==> src/rtl/fir_output_decimator.sv <==
// FIR audio output stage: decimates the accumulator by PERIOD, scales by >>> SHIFT and clamps to OUT_W.
// Optional round-half-up before the shift is enabled by defining FIR_OUT_ROUND_EN.
module fir_output_decimator #(
    parameter int ACC_W  = 25,
    parameter int OUT_W  = 20,
    parameter int SHIFT  = 5,
    parameter int PERIOD = 8,
    parameter int CNT_W  = 4
) (
    input  logic                    clk,
    input  logic                    reset,
    input  logic                    en,
    input  logic                    sync_clr,
    input  logic                    sat_clr,
    input  logic signed [ACC_W-1:0] acc_in,
    output logic signed [OUT_W-1:0] dout,
    output logic                    dout_valid,
    output logic                    sat_flag,
    output logic [CNT_W-1:0]        phase
);

    // One guard bit above the accumulator so the rounding add cannot wrap.
    localparam int EXT_W = ACC_W + 1;
    localparam logic [CNT_W-1:0] LAST_PHASE = CNT_W'(PERIOD - 1);
    localparam logic signed [EXT_W-1:0] MAX_EXT = {{(EXT_W-OUT_W+1){1'b0}}, {(OUT_W-1){1'b1}}};
    localparam logic signed [EXT_W-1:0] MIN_EXT = {{(EXT_W-OUT_W+1){1'b1}}, {(OUT_W-1){1'b0}}};
`ifdef FIR_OUT_ROUND_EN
    localparam logic signed [EXT_W-1:0] RND_EXT = EXT_W'(1) << (SHIFT - 1);
`endif

    if (ACC_W < OUT_W + SHIFT) begin : g_bad_width
        $error("fir_output_decimator: ACC_W must be >= OUT_W + SHIFT");
    end
    if (SHIFT < 1 || PERIOD < 2 || (1 << CNT_W) < PERIOD) begin : g_bad_param
        $error("fir_output_decimator: need SHIFT>=1, PERIOD>=2, 2**CNT_W>=PERIOD");
    end

    function automatic logic signed [EXT_W-1:0] scale(input logic signed [ACC_W-1:0] a);
        logic signed [EXT_W-1:0] x;
        x = {a[ACC_W-1], a};
`ifdef FIR_OUT_ROUND_EN
        x = x + RND_EXT;
`endif
        return x >>> SHIFT;
    endfunction

    function automatic logic is_clipped(input logic signed [EXT_W-1:0] s);
        return (s > MAX_EXT) || (s < MIN_EXT);
    endfunction

    function automatic logic signed [OUT_W-1:0] saturate(input logic signed [EXT_W-1:0] s);
        if (s > MAX_EXT) return MAX_EXT[OUT_W-1:0];
        if (s < MIN_EXT) return MIN_EXT[OUT_W-1:0];
        return s[OUT_W-1:0];
    endfunction

    logic signed [EXT_W-1:0] scaled_p0;
    logic                    clip_p0;
    logic                    capture_p0;
    logic [CNT_W-1:0]        phase_p0;
    logic signed [OUT_W-1:0] dout_p1;
    logic                    vld_p1;
    logic                    sat_p1;

    // Stage p0: frame phase and capture decision; sync_clr overrides a capture.
    assign scaled_p0  = scale(acc_in);
    assign clip_p0    = is_clipped(scaled_p0);
    assign capture_p0 = en && !sync_clr && (phase_p0 == LAST_PHASE);

    always_ff @(posedge clk) begin
        if (reset) begin
            phase_p0 <= '0;
        end else if (sync_clr) begin
            phase_p0 <= '0;
        end else if (en) begin
            phase_p0 <= (phase_p0 == LAST_PHASE) ? '0 : phase_p0 + CNT_W'(1);
        end
    end

    // Stage p1: registered sample, one-cycle strobe and sticky clip flag.
    always_ff @(posedge clk) begin
        if (reset) begin
            dout_p1 <= '0;
            vld_p1  <= 1'b0;
            sat_p1  <= 1'b0;
        end else begin
            vld_p1 <= capture_p0;
            if (capture_p0) begin
                dout_p1 <= saturate(scaled_p0);
            end
            // A clamp in the same cycle as sat_clr must leave the flag set.
            if (capture_p0 && clip_p0) begin
                sat_p1 <= 1'b1;
            end else if (sat_clr) begin
                sat_p1 <= 1'b0;
            end
        end
    end

    assign dout       = dout_p1;
    assign dout_valid = vld_p1;
    assign sat_flag   = sat_p1;
    assign phase      = phase_p0;

endmodule

==> config.mk <==
export PLATFORM = asap7
export DESIGN_NAME = fir_output_decimator
export DESIGN_NICKNAME = d
export VERILOG_FILES = /design/src/rtl/fir_output_decimator.sv
export SDC_FILE = /design/constraint.sdc
export NUM_CORES = 1
export LEC_CHECK = 0
export BUFFER_PORTS_ARGS = -buffer_cell BUFx2_ASAP7_75t_R
export CAP_MARGIN = 20
export CORE_MARGIN = 1.5
export CORE_UTILIZATION = 49
export CORNER = BC
export CTS_CLUSTER_SIZE = 24
export DETAILED_ROUTE_END_ITERATION = 12
export PLACE_DENSITY = 0.85
export SYNTH_ARGS = -nofsm -noshare
export SYNTH_HDL_FRONTEND = slang
export SYNTH_SLANG_ARGS = --single-unit
export TNS_END_PERCENT = 5
==> constraint.sdc <==
# times in ps, capacitances in fF
create_clock -name clk -period 153 [get_ports clk]
set_input_delay 30.6 -clock clk [delete_from_list [all_inputs] [get_ports clk]]
set_output_delay 30.6 -clock clk [all_outputs]
set_load 5 [all_outputs]
* After elaboration in Yosys (flattened, before gate mapping)
Cells that the tools add are included.
** Storage, ports and cells
- RAM bits :: 0
- Output and inout port bits :: 26
- Input port bits :: 30
- Memories kept :: 0
- Logic and storage cells :: 29
- Memory bits (read-only) :: 0
- Latch bits :: 0
- Register bits :: 26
** Cells by class
- Eq/ne operators :: 1
- Multiplexer cells :: 14
- Shift-type cells :: 0
- Add/sub/neg operators :: 1
- Bitwise gates (word level) :: 0
- Reductions and logical operators :: 7
- Div/mod/pow operators :: 0
- Multipliers :: 0
- Order comparisons :: 2
** Operators with widths (number)
- 20-bit two-way mux :: 4
- 20-bit greater-than comparator, second input constant :: 1
- 20-bit < comparator, second input constant :: 1
- 1-bit two-way mux :: 9
- 4-bit by 1-bit adder with 4-bit output, second input constant :: 1
- 4-bit by 3-bit equality test with 1-bit output, second input constant :: 1
- 4-bit two-way mux :: 1
- 1-bit logical AND :: 3
- 2-bit nonzero test :: 1
- 2-bit OR reduction :: 1
- 1-bit zero test :: 1
- 1-bit logical OR :: 1

* Depth between registers and ports, before layout
Gate-level depths: netlist of the first run.
- Depth in word-level cells :: 10
- Gate-level depth with buffers :: 4
- Mapped depth without buffers :: 3

* Worst setup path after synthesis of the first run
No wires, ideal clock.
- Path type :: flip-flop to flip-flop
- Start :: reg phase_p0[1], in the netlist phase[1]
- End :: reg dout_p1[19], in the netlist dout[19]
- Path slack :: 8.8 ps
- Path buffers :: 1
- Arrival time :: 131.0 ps
- Clock period less this slack :: 144.2 ps
- Required time :: 139.8 ps
- Library setup time :: 13.2 ps
- Cell stages (with the launch flop) :: 5
- Cells stage by stage :: DFFHQNx1 > OR2x2 > OR5x1 > BUFx6f > AOI221x1
** Between the ends
- Longest elaborated chain between the ends :: 2
** RTL lines
- from (decl) :: line 60 : logic [CNT_W-1:0] phase_p0;
- from (signal assigned) :: line 76 : phase_p0 <= (phase_p0 == LAST_PHASE) ? '0 : phase_p0 + CNT_W'(1);
- 4-bit by 3-bit equality test with 1-bit output :: line 68 : assign capture_p0 = en && !sync_clr && (phase_p0 == LAST_PHASE);
- 1-bit logical AND :: line 68
- to (signal assigned) :: line 89 : dout_p1 <= saturate(scaled_p0);
- to (decl) :: line 61 : logic signed [OUT_W-1:0] dout_p1;
No other way between the ends.
A chain may end at the register's enable or synchronous reset.

* Worst setup path in the final report of the first run
- Start :: reg phase_p0[0], in the netlist phase[0]
- End :: reg dout_p1[6], in the netlist dout[6]
Same word-level chain as after synthesis.

==> out/results.ini, run 1 <==
[global_routing]
grt_overflow=0
grt_util_all_layers_pct=5.93
grt_pass1_wl_um=602
grt_max_degree=22
grt_pass1_vias=1348

[run_status]
status=complete, but fails checks
violations=negative setup slack

[detailed_routing]
drt_first_pass_iters=3
ant_nets=0
drt-wirelength-per-cell_um=1.73
drt_wl_total_um=398
dr_total_vias=1357
drt-initial-drc-count=24
via_per_inst=5.90
drc=0

[floorplanning]
num_io_pins=56
die_w_um=9.01
coreArea_sq_um=33.7
die_area_sq_um=81.1
die_y_um=9.01
start_util_pct=52.5
fp-row-count=21

[place]
gp_congestion=0.510
port_buffers=48
dp_hpwl_um=294

[flow_run]
cap_violations=0

[setup_path]
r2r_start=phase[0]$_SDFFE_PP0P_
end_kind=flop
reg2reg_to=dout[6]$_SDFFE_PP0P_
reg2reg_depth=4
startpoint_type=flop
crit_fanout=11
required_ps=178
setup.worst_path.class=flop to flop
arrival_ps=181
reg2reg_slack_ps=-3

[min_path]
min_path_type=primary input to flop
min_to=phase[0]$_SDFFE_PP0P_
holdPathStages=2
hp-start=en

[layout]
areaGrowthSynthToFinish_pct=30.0
fin_util_pct=68.2
fillers=190
drive_gt1_share_pct=36.2
diodes=0
nNetsFinal=219

[logic_synthesis]
yosys.area.top_type_share_pct=41.3
synthTopCellsByCount=INVx1 (45), DFFHQNx1 (25), AND3x1 (23)
yosysUniqueCellTypes=17
ys_seq_area_share_pct=41.3
synth-async-reset-ratio_pct=0
synth_xor_xnor_area_share_pct=0
synth_area_sq_um=17.7
synth_warnings=1
synth_comb_area_leader=compound AO/OA/AOI/OAI gates
synthAdderAreaFrac_pct=0
synth-main-ff-cell=DFFHQNx1
syn_inst=138
ys_ff_latch=25
synth_top_area_cell=DFFHQNx1
synth-compound-area-share_pct=26.1
synth.most_common_cell=INVx1
synthTopCellsByArea=DFFHQNx1 (41%), AOI221x1 (23%), AND3x1 (11%)
yosys.area_share.simple_pct=15.1
postSynthAreaPerCell_sq_um=0.128
syn_nets=168

[cts]
clk_pin_slew_ps=32
cts_hold_buf=0
cts_buffers=3
clock-sinks=25
root_buffer=BUFx2
htreeDepth=1
insertion_delay_ps=37
cts_tree=built
cts_buffer_depth=2

[timing]
fin_crit_sh_pct=102
slew_violations=0
period_minus_slack_ps=156
clock_skew_ps=3.23
max_slew_margin_pct=83.5
finalSetupViolations=8
clock.fmax_ghz=6.42
hold_viol_final=0
fin_ws_ps=-2.84
rsz0062_at_grt=yes
tightestPinTransition_ps=52.9

[power]
cellLeakagePower_nw=13.1
p_total_uw=443
swShare_pct=23.1
irDropWorstVdd_uv=5990
power_frac_seq_pct=55.5
p_per_area_nw_per_um2=19300
combPwrFrac_pct=11.1
power_frac_clock_pct=33.4
p_sw_uw=103
intPower_uw=341

[worst max-delay path: stages (launching register included)]
cell and delay (ps):
DFFHQNx1 45, BUFx3 19, OR5x1 42, BUFx6f 21, AOI221x1 13
[registers in the layout, summed over array words and instances, names as in the netlist]
signal	flops
dout	20
dout_valid	1
phase	4
[power by group through the flow]
stage                     registers (mW)  clock network, mW  logic [mW]
final                              0.246              0.148      0.0492
after global routing               0.246              0.157      0.0510
after detailed placement           0.256                  0      0.0467
after floorplan                    0.256                  0      0.0302
after global placement             0.256                  0      0.0460
after CTS                          0.246              0.149      0.0480
[per-layer routing]
layer / share of wire, % / global-route usage [%] / wire, um
M7: 0 / 0 / 0
M6: 0 / 0 / 0
M5: 11 / 4.40 / 45
M4: 9.0 / 2.17 / 36
M3: 49 / 11.8 / 196
M2: 30 / 10.9 / 120
[cells in the final DEF, fill, tap and decap left out, drive strengths merged, types with 2 or more instances in the layout]
cell	Yosys	layout
BUF	11	61
INV	47	47
DFFHQN	25	25
AND3	23	23
AOI221	20	20
OR3	2	2
NOR2	2	2
OA21	2	2
[per-stage QoR]
| step | setup TNS [ps] | std cells | hold WS [ps] | instance area (sq um) | setup WS (ps) |
|---|---|---|---|---|---|
| floorplan | 0 | 138 | 27.3 | 17.7 | 8.84 |
| global placement | 0 | 222 | 42.2 | 22.0 | 10.5 |
| detailed placement | 0 | 222 | 41.8 | 22.0 | 5.94 |
| CTS | -1.68 | 227 | 9.96 | 22.5 | -1.68 |
| global route | -41.0 | 230 | 9.26 | 23.0 | -6.32 |
| finish | -8.80 | 230 | 10.4 | 23.0 | -2.84 |
[cell families (layout without fill, tap and decap cells)]
kind of cell,after synthesis,in the layout
flip-flops,25,25
buffers and inverters,58,108
other,1,1
AND/OR/NAND/NOR,30,30
AO/OA/AOI/OAI,24,24
[how the worst max path moves through the flow]
stage	startpoint	to	slack, ps	depth (start not counted)
final	phase[0]$_SDFFE_PP0P_	dout[6]$_SDFFE_PP0P_	-3	4
after global routing	phase[1]$_SDFFE_PP0P_	phase[1]	-6	3
after CTS	phase[1]$_SDFFE_PP0P_	phase[1]	-2	2
after detailed placement	phase[1]$_SDFFE_PP0P_	dout[3]$_SDFFE_PP0P_	6	4
after global placement	phase[1]$_SDFFE_PP0P_	dout[8]$_SDFFE_PP0P_	10	4
after floorplan	phase[1]$_SDFFE_PP0P_	dout[19]$_SDFFE_PP0P_	9	4
[layout make-up]
type,instances,area (sq um),share of cell area (%)
clock buffer,4,0.452,1.97
inverter,47,2.11,9.21
multi-input combinational,54,7.28,31.7
sequential,25,7.29,31.7
tap,42,1.22,5.33
tie,1,0.0437,0.190
timing repair buffer,57,4.56,19.9
[repair_timing]
action                     in CTS  in global routing
gates cloned                    0                  1
resized for setup               0                 10
setup endpoints to repair       2                 23
setup buffers                   1                  2
pin swaps                       0                  1
(Power assumes the default switching activity.)
==> inputs of run 2 (changes only) <==
--- a/config.mk
+++ b/config.mk
@@ -8,11 +8,12 @@
 export BUFFER_PORTS_ARGS = -buffer_cell BUFx2_ASAP7_75t_R
 export CAP_MARGIN = 20
 export CORE_MARGIN = 1.5
-export CORE_UTILIZATION = 49
+export CORE_UTILIZATION = 51
 export CORNER = BC
+export CTS_BUF_LIST = BUFx8_ASAP7_75t_R
 export CTS_CLUSTER_SIZE = 24
 export DETAILED_ROUTE_END_ITERATION = 12
-export PLACE_DENSITY = 0.85
+export PLACE_DENSITY = 0.87
 export SYNTH_ARGS = -nofsm -noshare
 export SYNTH_HDL_FRONTEND = slang
 export SYNTH_SLANG_ARGS = --single-unit
==> run 2 against run 1 <==
The run now ends clean. Register-to-register slack better by 5 ps. Largest power group unchanged. Global-route usage down 0.22 points. Total power up 4.8%. Combinational power down 2%. Final cell count down 1.3%. Clock-buffer cell count down 1. Via count down 4.6%. Critical path depth unchanged.
==> out/results.ini, run 2 (synthesized netlist as in run 1, its figures left out) <==
[min_path]
min_path_type=primary input to flop

[timing]
tightestPinTransition_ps=52.4  ; -0.448 ps
clock.fmax_ghz=6.62  ; +3.1%
max_slew_margin_pct=83.6  ; +0.14 points
clock_skew_ps=2.44  ; -0.792 ps
hold_viol_final=0  ; unchanged
fin_tns_setup_ps=0  ; +8.80 ps
fin_crit_sh_pct=98.8  ; -3.1 points
finalSetupViolations=0  ; -8
slew_violations=0  ; unchanged
rsz0062_at_grt=yes
holdWs_ps=14.9  ; +4.51 ps
period_minus_slack_ps=151  ; -4.71 ps

[layout]
largest_reg_flops=20  ; unchanged
nNetsFinal=216  ; -1.4%
areaGrowthSynthToFinish_pct=28.1
fillers=187  ; -1.6%
fin_area_sq_um=22.6  ; -1.4%
layout_common_cells=BUFx2 (48), INVx1 (45), DFFHQNx1 (25), AND3x1 (23), AOI221x1 (20)
diodes=0  ; unchanged
drive_gt1_share_pct=34.6  ; -1.6 points
seqCellArea_sq_um=7.29  ; unchanged
final_common_cell=BUFx2
multi_input_area_sq_um=7.28  ; unchanged

[global_routing]
use_m2_pct=10.7  ; -0.22 points
grt_overflow=0  ; unchanged
grt.m4_usage_pct=2.04  ; -0.13 points
use_m3_pct=12.4  ; +0.58 points
grt_pass1_wl_um=588  ; -2.3%
grt.busiest_layer=M3
grt_pass1_vias=1321  ; -2.0%
grt_max_degree=22  ; unchanged
grt_util_all_layers_pct=5.71  ; -0.22 points

[setup_path]
r2r_start=phase[1]$_SDFFE_PP0P_
reg2reg_slack_ps=2  ; +5 ps
end_kind=flop
reg2reg_to=dout[3]$_SDFFE_PP0P_
crit_start=phase[1]$_SDFFE_PP0P_
reg2reg_depth=4  ; unchanged
required_ps=175  ; -3 ps
startpoint_type=flop
setup.worst_path.end=dout[3]$_SDFFE_PP0P_
setup.worst_path.class=flop to flop
arrival_ps=173  ; -8 ps
crit_fanout=21  ; +10

[floorplanning]
die_w_um=8.89  ; -1.3%
start_util_pct=53.4  ; +0.97 points
fp-row-count=21  ; unchanged
die_area_sq_um=79.0  ; -2.6%
coreArea_sq_um=33.1  ; -1.8%
num_io_pins=56  ; unchanged
die_y_um=8.89  ; -1.3%

[cts]
clk_pin_slew_ps=15  ; -17 ps
cts_tree=built
cts_buffers=3  ; unchanged
root_buffer=BUFx8
insertion_delay_ps=35  ; -2 ps
cts-resized-gates=0  ; unchanged
cts_buffer_depth=2  ; unchanged
htreeDepth=1  ; unchanged
clock-sinks=25  ; unchanged
cts_hold_buf=0  ; unchanged

[detailed_routing]
drc=0  ; unchanged
drt-initial-drc-count=16  ; -33%
wl_m2_um=120  ; unchanged
ant_nets=0  ; unchanged
dr_total_vias=1294  ; -4.6%
via_per_inst=5.70  ; -3.4%
m4_length_um=25  ; -31%
dr_wl_m3_um=197  ; +0.51%
drt_wl_total_um=377  ; -5.3%
drt_first_pass_iters=2  ; -1
drt-wirelength-per-cell_um=1.66  ; -4.0%

[place]
port_buffers=48  ; unchanged
placed_cell_area_sq_um=22.0  ; unchanged
gp_congestion=0.488  ; -4.2%
dp_hpwl_um=294  ; about the same

[flow_run]
cap_violations=0  ; unchanged

[power]
cellLeakagePower_nw=12.4  ; -5.5%
irDropWorstVdd_uv=13600  ; +130%
p_per_area_nw_per_um2=20500  ; +6.3%

[run_status]
status=finished clean

## run 2: cell types whose count changed in the layout (fill, tap and decap cells not counted)
cell and delta:
BUFx3 -4, BUFx8 +3, BUFx6f -2, BUFx12 -1, INVx1 +1, INVx2 +1, INVx3 -1
## run 2: area by class of cell
cell class | instances | share of cell area, %
sequential | 25 | 32.2
timing repair buffer | 54 | 18.3
inverter | 47 | 9.21
tap | 42 | 5.41
clock inverter | 1 | 0.258
tie | 1 | 0.193
multi-input combinational | 54 | 32.1
clock buffer | 3 | 2.32
## run 2: timing repair
action	4_1_cts	5_1_grt
setup endpoints to repair	1	7
setup buffers	1	0
pin swaps	0	3
## run 2: worst max-delay path, cell delays in order, from the launching register on
cell,delay [ps]
DFFHQNx1,42
OR2x2,20
OR5x1,35
BUFx6f,23
AOI221x1,15
## run 2: layer usage
metal  vias up  part of all wire (%)
M1         542                     -
M2         644                    32
M3          73                    52
M4          35                   6.6
M5           0                   8.8
M6           0                     0
M7           -                     0
## run 2: worst min path at each step
stage,start,end,cells past startpoint
detailed placement,dout[12]$_SDFFE_PP0P_,dout[12]$_SDFFE_PP0P_,1
finish,en,phase[0]$_SDFFE_PP0P_,2
floorplan,reset,dout[9]$_SDFFE_PP0P_,1
global placement,dout[15]$_SDFFE_PP0P_,dout[15]$_SDFFE_PP0P_,1
global route,en,phase[0]$_SDFFE_PP0P_,2
CTS,en,phase[0]$_SDFFE_PP0P_,2
## run 2: through the flow
step | utilization, % | worst slack (ps) | total power, mW | std cells
after CTS | 68.5 | 3.85 | 0.465 | 227
after global routing | 68.5 | -0.364 | 0.474 | 227
final | 68.5 | 1.87 | 0.465 | 227
after floorplan | - | 8.84 | 0.286 | 138
after global placement | 66.4 | 10.4 | 0.302 | 222
after detailed placement | 66.4 | 9.21 | 0.303 | 222
## run 2: report_power, final
part	internal (mW)	total (mW)	leakage, nW	switching (mW)
clock network	0.0914	0.169	0.489	0.0779
registers	0.247	0.247	4.12	0.000550
logic	0.0231	0.0480	7.78	0.0249
total	0.361	0.465	12.4	0.103
==> inputs of run 3 (changes only) <==
--- a/config.mk
+++ b/config.mk
@@ -5,10 +5,11 @@
 export SDC_FILE = /design/constraint.sdc
 export NUM_CORES = 1
 export LEC_CHECK = 0
+export ABC_AREA = 1
 export BUFFER_PORTS_ARGS = -buffer_cell BUFx2_ASAP7_75t_R
 export CAP_MARGIN = 20
 export CORE_MARGIN = 1.5
-export CORE_UTILIZATION = 51
+export CORE_UTILIZATION = 52
 export CORNER = BC
 export CTS_BUF_LIST = BUFx8_ASAP7_75t_R
 export CTS_CLUSTER_SIZE = 24
==> run 3 against run 2 <==
Final cell count is 4.8% higher. Routed wire length is 2.7% higher. First-iteration DRC count increased by 110%. Largest power group unchanged.
==> out/results.ini, run 3 <==
[run_status]
status=finished clean

[setup_path]
setup.worst_path.class=flop to output port
crit_fanout=4  ; -81%
required_ps=122  ; -52 ps
end_kind=output port
arrival_ps=120  ; -53 ps
startpoint_type=flop
reg2reg_depth=5  ; +1

[timing]
clock.fmax_ghz=6.66  ; +0.61%
hold_viol_final=0  ; unchanged
tightestPinTransition_ps=42.9  ; -9.56 ps
period_minus_slack_ps=150  ; -0.911 ps
fin_tns_setup_ps=0  ; unchanged
clock_skew_ps=1.83  ; -0.605 ps
finalSetupViolations=0  ; unchanged
rsz0062_at_grt=no
max_slew_margin_pct=86.6  ; +3.0 points
fin_crit_sh_pct=98.2  ; -0.60 points
slew_violations=0  ; unchanged

[power]
p_per_area_nw_per_um2=18700  ; -9.0%
p_sw_uw=112  ; +8.8%
power_frac_clock_pct=36.3  ; about the same
intPower_uw=356  ; -1.5%
cellLeakagePower_nw=15.9  ; +28%
combPwrFrac_pct=10.8  ; +0.5 points
irDropWorstVdd_uv=6500  ; -52%
swShare_pct=24.0  ; +1.8 points
power_frac_seq_pct=52.9  ; -0.3 points

[place]
gp_congestion=0.494  ; +1.2%
dp_cells=231  ; +4.1%
dp_hpwl_um=320  ; +8.6%
port_buffers=48  ; unchanged

[layout]
largest_reg_flops=20  ; unchanged
multi_input_area_sq_um=9.91  ; +36%
nNetsFinal=225  ; +4.2%
layout_common_cells=BUFx2 (47), INVx1 (28), DFFHQNx1 (23)
seqCellArea_sq_um=7.32  ; +0.40%
drive_gt1_share_pct=36.1  ; +1.5 points
final_common_cell=BUFx2
final_cells=238  ; +4.8%
fillers=207  ; +11%
diodes=0  ; unchanged
areaGrowthSynthToFinish_pct=24.9

[detailed_routing]
drt_wl_total_um=387  ; +2.7%
wl_m2_um=123  ; +2.5%
drc=0  ; unchanged
drt_first_pass_iters=2  ; unchanged
drt-initial-drc-count=34  ; +18
dr_wl_m3_um=199  ; +1.0%
drt-wirelength-per-cell_um=1.63  ; -2.1%
ant_nets=0  ; unchanged
m4_length_um=29  ; +16%
via_per_inst=5.83  ; +2.2%
dr_total_vias=1387  ; +7.2%

[logic_synthesis]
synth_top_area_cell=DFFHQNx1
synth-async-reset-ratio_pct=0  ; unchanged
synth_warnings=1  ; unchanged
yosys.area.top_type_share_pct=36.3  ; -4.9 points
ys_ff_latch=25  ; unchanged
ys_seq_area_share_pct=36.3  ; -4.9 points
syn_inst=144  ; +4.3%
syn_nets=174  ; +3.6%
synthTopCellsByArea=DFFHQNx1 (36%), NAND3x1 (17%), AOI21x1 (12%)
yosysUniqueCellTypes=21  ; +4
synth-main-ff-cell=DFFHQNx1
synthTopCellsByCount=INVx1 (27), DFFHQNx1 (25), AOI21x1 (21), NAND3x1 (21), OAI21x1 (21)
synth_area_sq_um=20.1  ; +14%
synth.most_common_cell=INVx1
postSynthAreaPerCell_sq_um=0.139  ; +8.9%

[global_routing]
grt_overflow=0  ; unchanged
grt_max_degree=22  ; unchanged
grt_util_all_layers_pct=5.70  ; -0.013 points
grt_pass1_vias=1411  ; +6.8%
grt_pass1_wl_um=630  ; +7.1%

[floorplanning]
die_w_um=9.21  ; +3.7%
fp-row-count=22  ; +4.8%
coreArea_sq_um=36.6  ; +11%
num_io_pins=56  ; unchanged
start_util_pct=54.9  ; +1.5 points
die_area_sq_um=84.9  ; +7.5%
die_y_um=9.21  ; +3.7%

[cts]
htreeDepth=1  ; unchanged
cts_hold_buf=0  ; unchanged
insertion_delay_ps=35  ; about the same
cts_buffers=3  ; unchanged
cts_buffer_depth=2  ; unchanged
cts_tree=built
root_buffer=BUFx8
clk_pin_slew_ps=14  ; about the same
clock-sinks=25  ; unchanged

[min_path]
min_path_type=primary input to flop
holdPathStages=3  ; +1

[flow_run]
cap_violations=0  ; unchanged

## run 3: cell count changes after synthesis, moves of 2 or more
cell,delta
AOI21x1,+21
AND3x1,-21
INVx1,-18
NAND2x1,+4
AOI221x1,-20
NAND3x1,+21
BUFx12f,+2
OA21x2,-2
NAND2x2,+2
BUFx4f,+2
BUFx2,-3
NOR2x2,+2
OAI21x1,+21
OR3x1,-2
## run 3: worst max-delay path, cell delays in order, from the launching register on
cell and delay (ps):
DFFHQNx1 52, INVx1 11, BUFx2 21
## run 3: what timing repair did
action                     4_1_cts  5_1_grt
setup endpoints to repair        1        2
setup buffers                    1        2
pin swaps                        0        0
gates resized for setup          1        2
cloned                           0        0
## run 3: kinds of logic after synthesis
logic type | Yosys count | synth area share, %
compound gates | 42 | 24.4
buf+inv | 41 | 14.1
simple gates | 35 | 25.0
flops | 25 | 36.3
other cells | 1 | 0.218
## run 3: metal layers
layer	up-vias	global-route usage, %	share of wire, %
M1	555	-	-
M2	711	10.2	32
M5	2	3.28	8.8
M6	0	0	0
M3	75	12.1	51
M7	-	0	0
M4	44	2.13	7.5
## run 3: path summary, 6_finish.rpt
path | startpoint | end | slack, ps
setup / recovery | phase[3]$_SDFFE_PP0P_ | phase[3] | 3
hold / removal | acc_in[17] | dout[12]$_SDFFE_PP0P_ | 15
hold reg to reg | dout[5]$_SDFFE_PP0P_ | dout[5]$_SDFFE_PP0P_ | 44
setup reg to reg | phase[2]$_SDFFE_PP0P_ | dout[10]$_SDFFE_PP0P_ | 14
## run 3: stage by stage
step	area [sq um]	hold WS (ps)	setup slack (ps)	utilization, %	total power, mW
after floorplan	20.1	38.6	17.2	-	0.292
after global placement	24.2	42.9	15.4	66.2	0.305
after detailed placement	24.2	43.7	12.8	66.2	0.306
after CTS	24.9	15.3	0.870	68.0	0.467
after global routing	25.1	15.3	0.603	68.6	0.477
final	25.1	14.9	2.78	68.6	0.469
## run 3: area by class of cell
type,count,share of cell area (%)
Clock buffer,3,2.09
Clock inverter,1,0.174
Inverter,28,4.94
Multi-Input combinational cell,77,39.5
Sequential cell,25,29.2
Tap cell,44,5.12
Tie cell,1,0.174
Timing Repair Buffer,59,18.8
## run 3: power groups by stage
stage          registers (mW)  clock network (mW)  logic (mW)
2_1_floorplan           0.257                   0      0.0352
3_3_place_gp            0.257                   0      0.0481
3_5_place_dp            0.257                   0      0.0491
4_1_cts                 0.248               0.169      0.0506
5_1_grt                 0.248               0.176      0.0525
6_report                0.248               0.170      0.0505
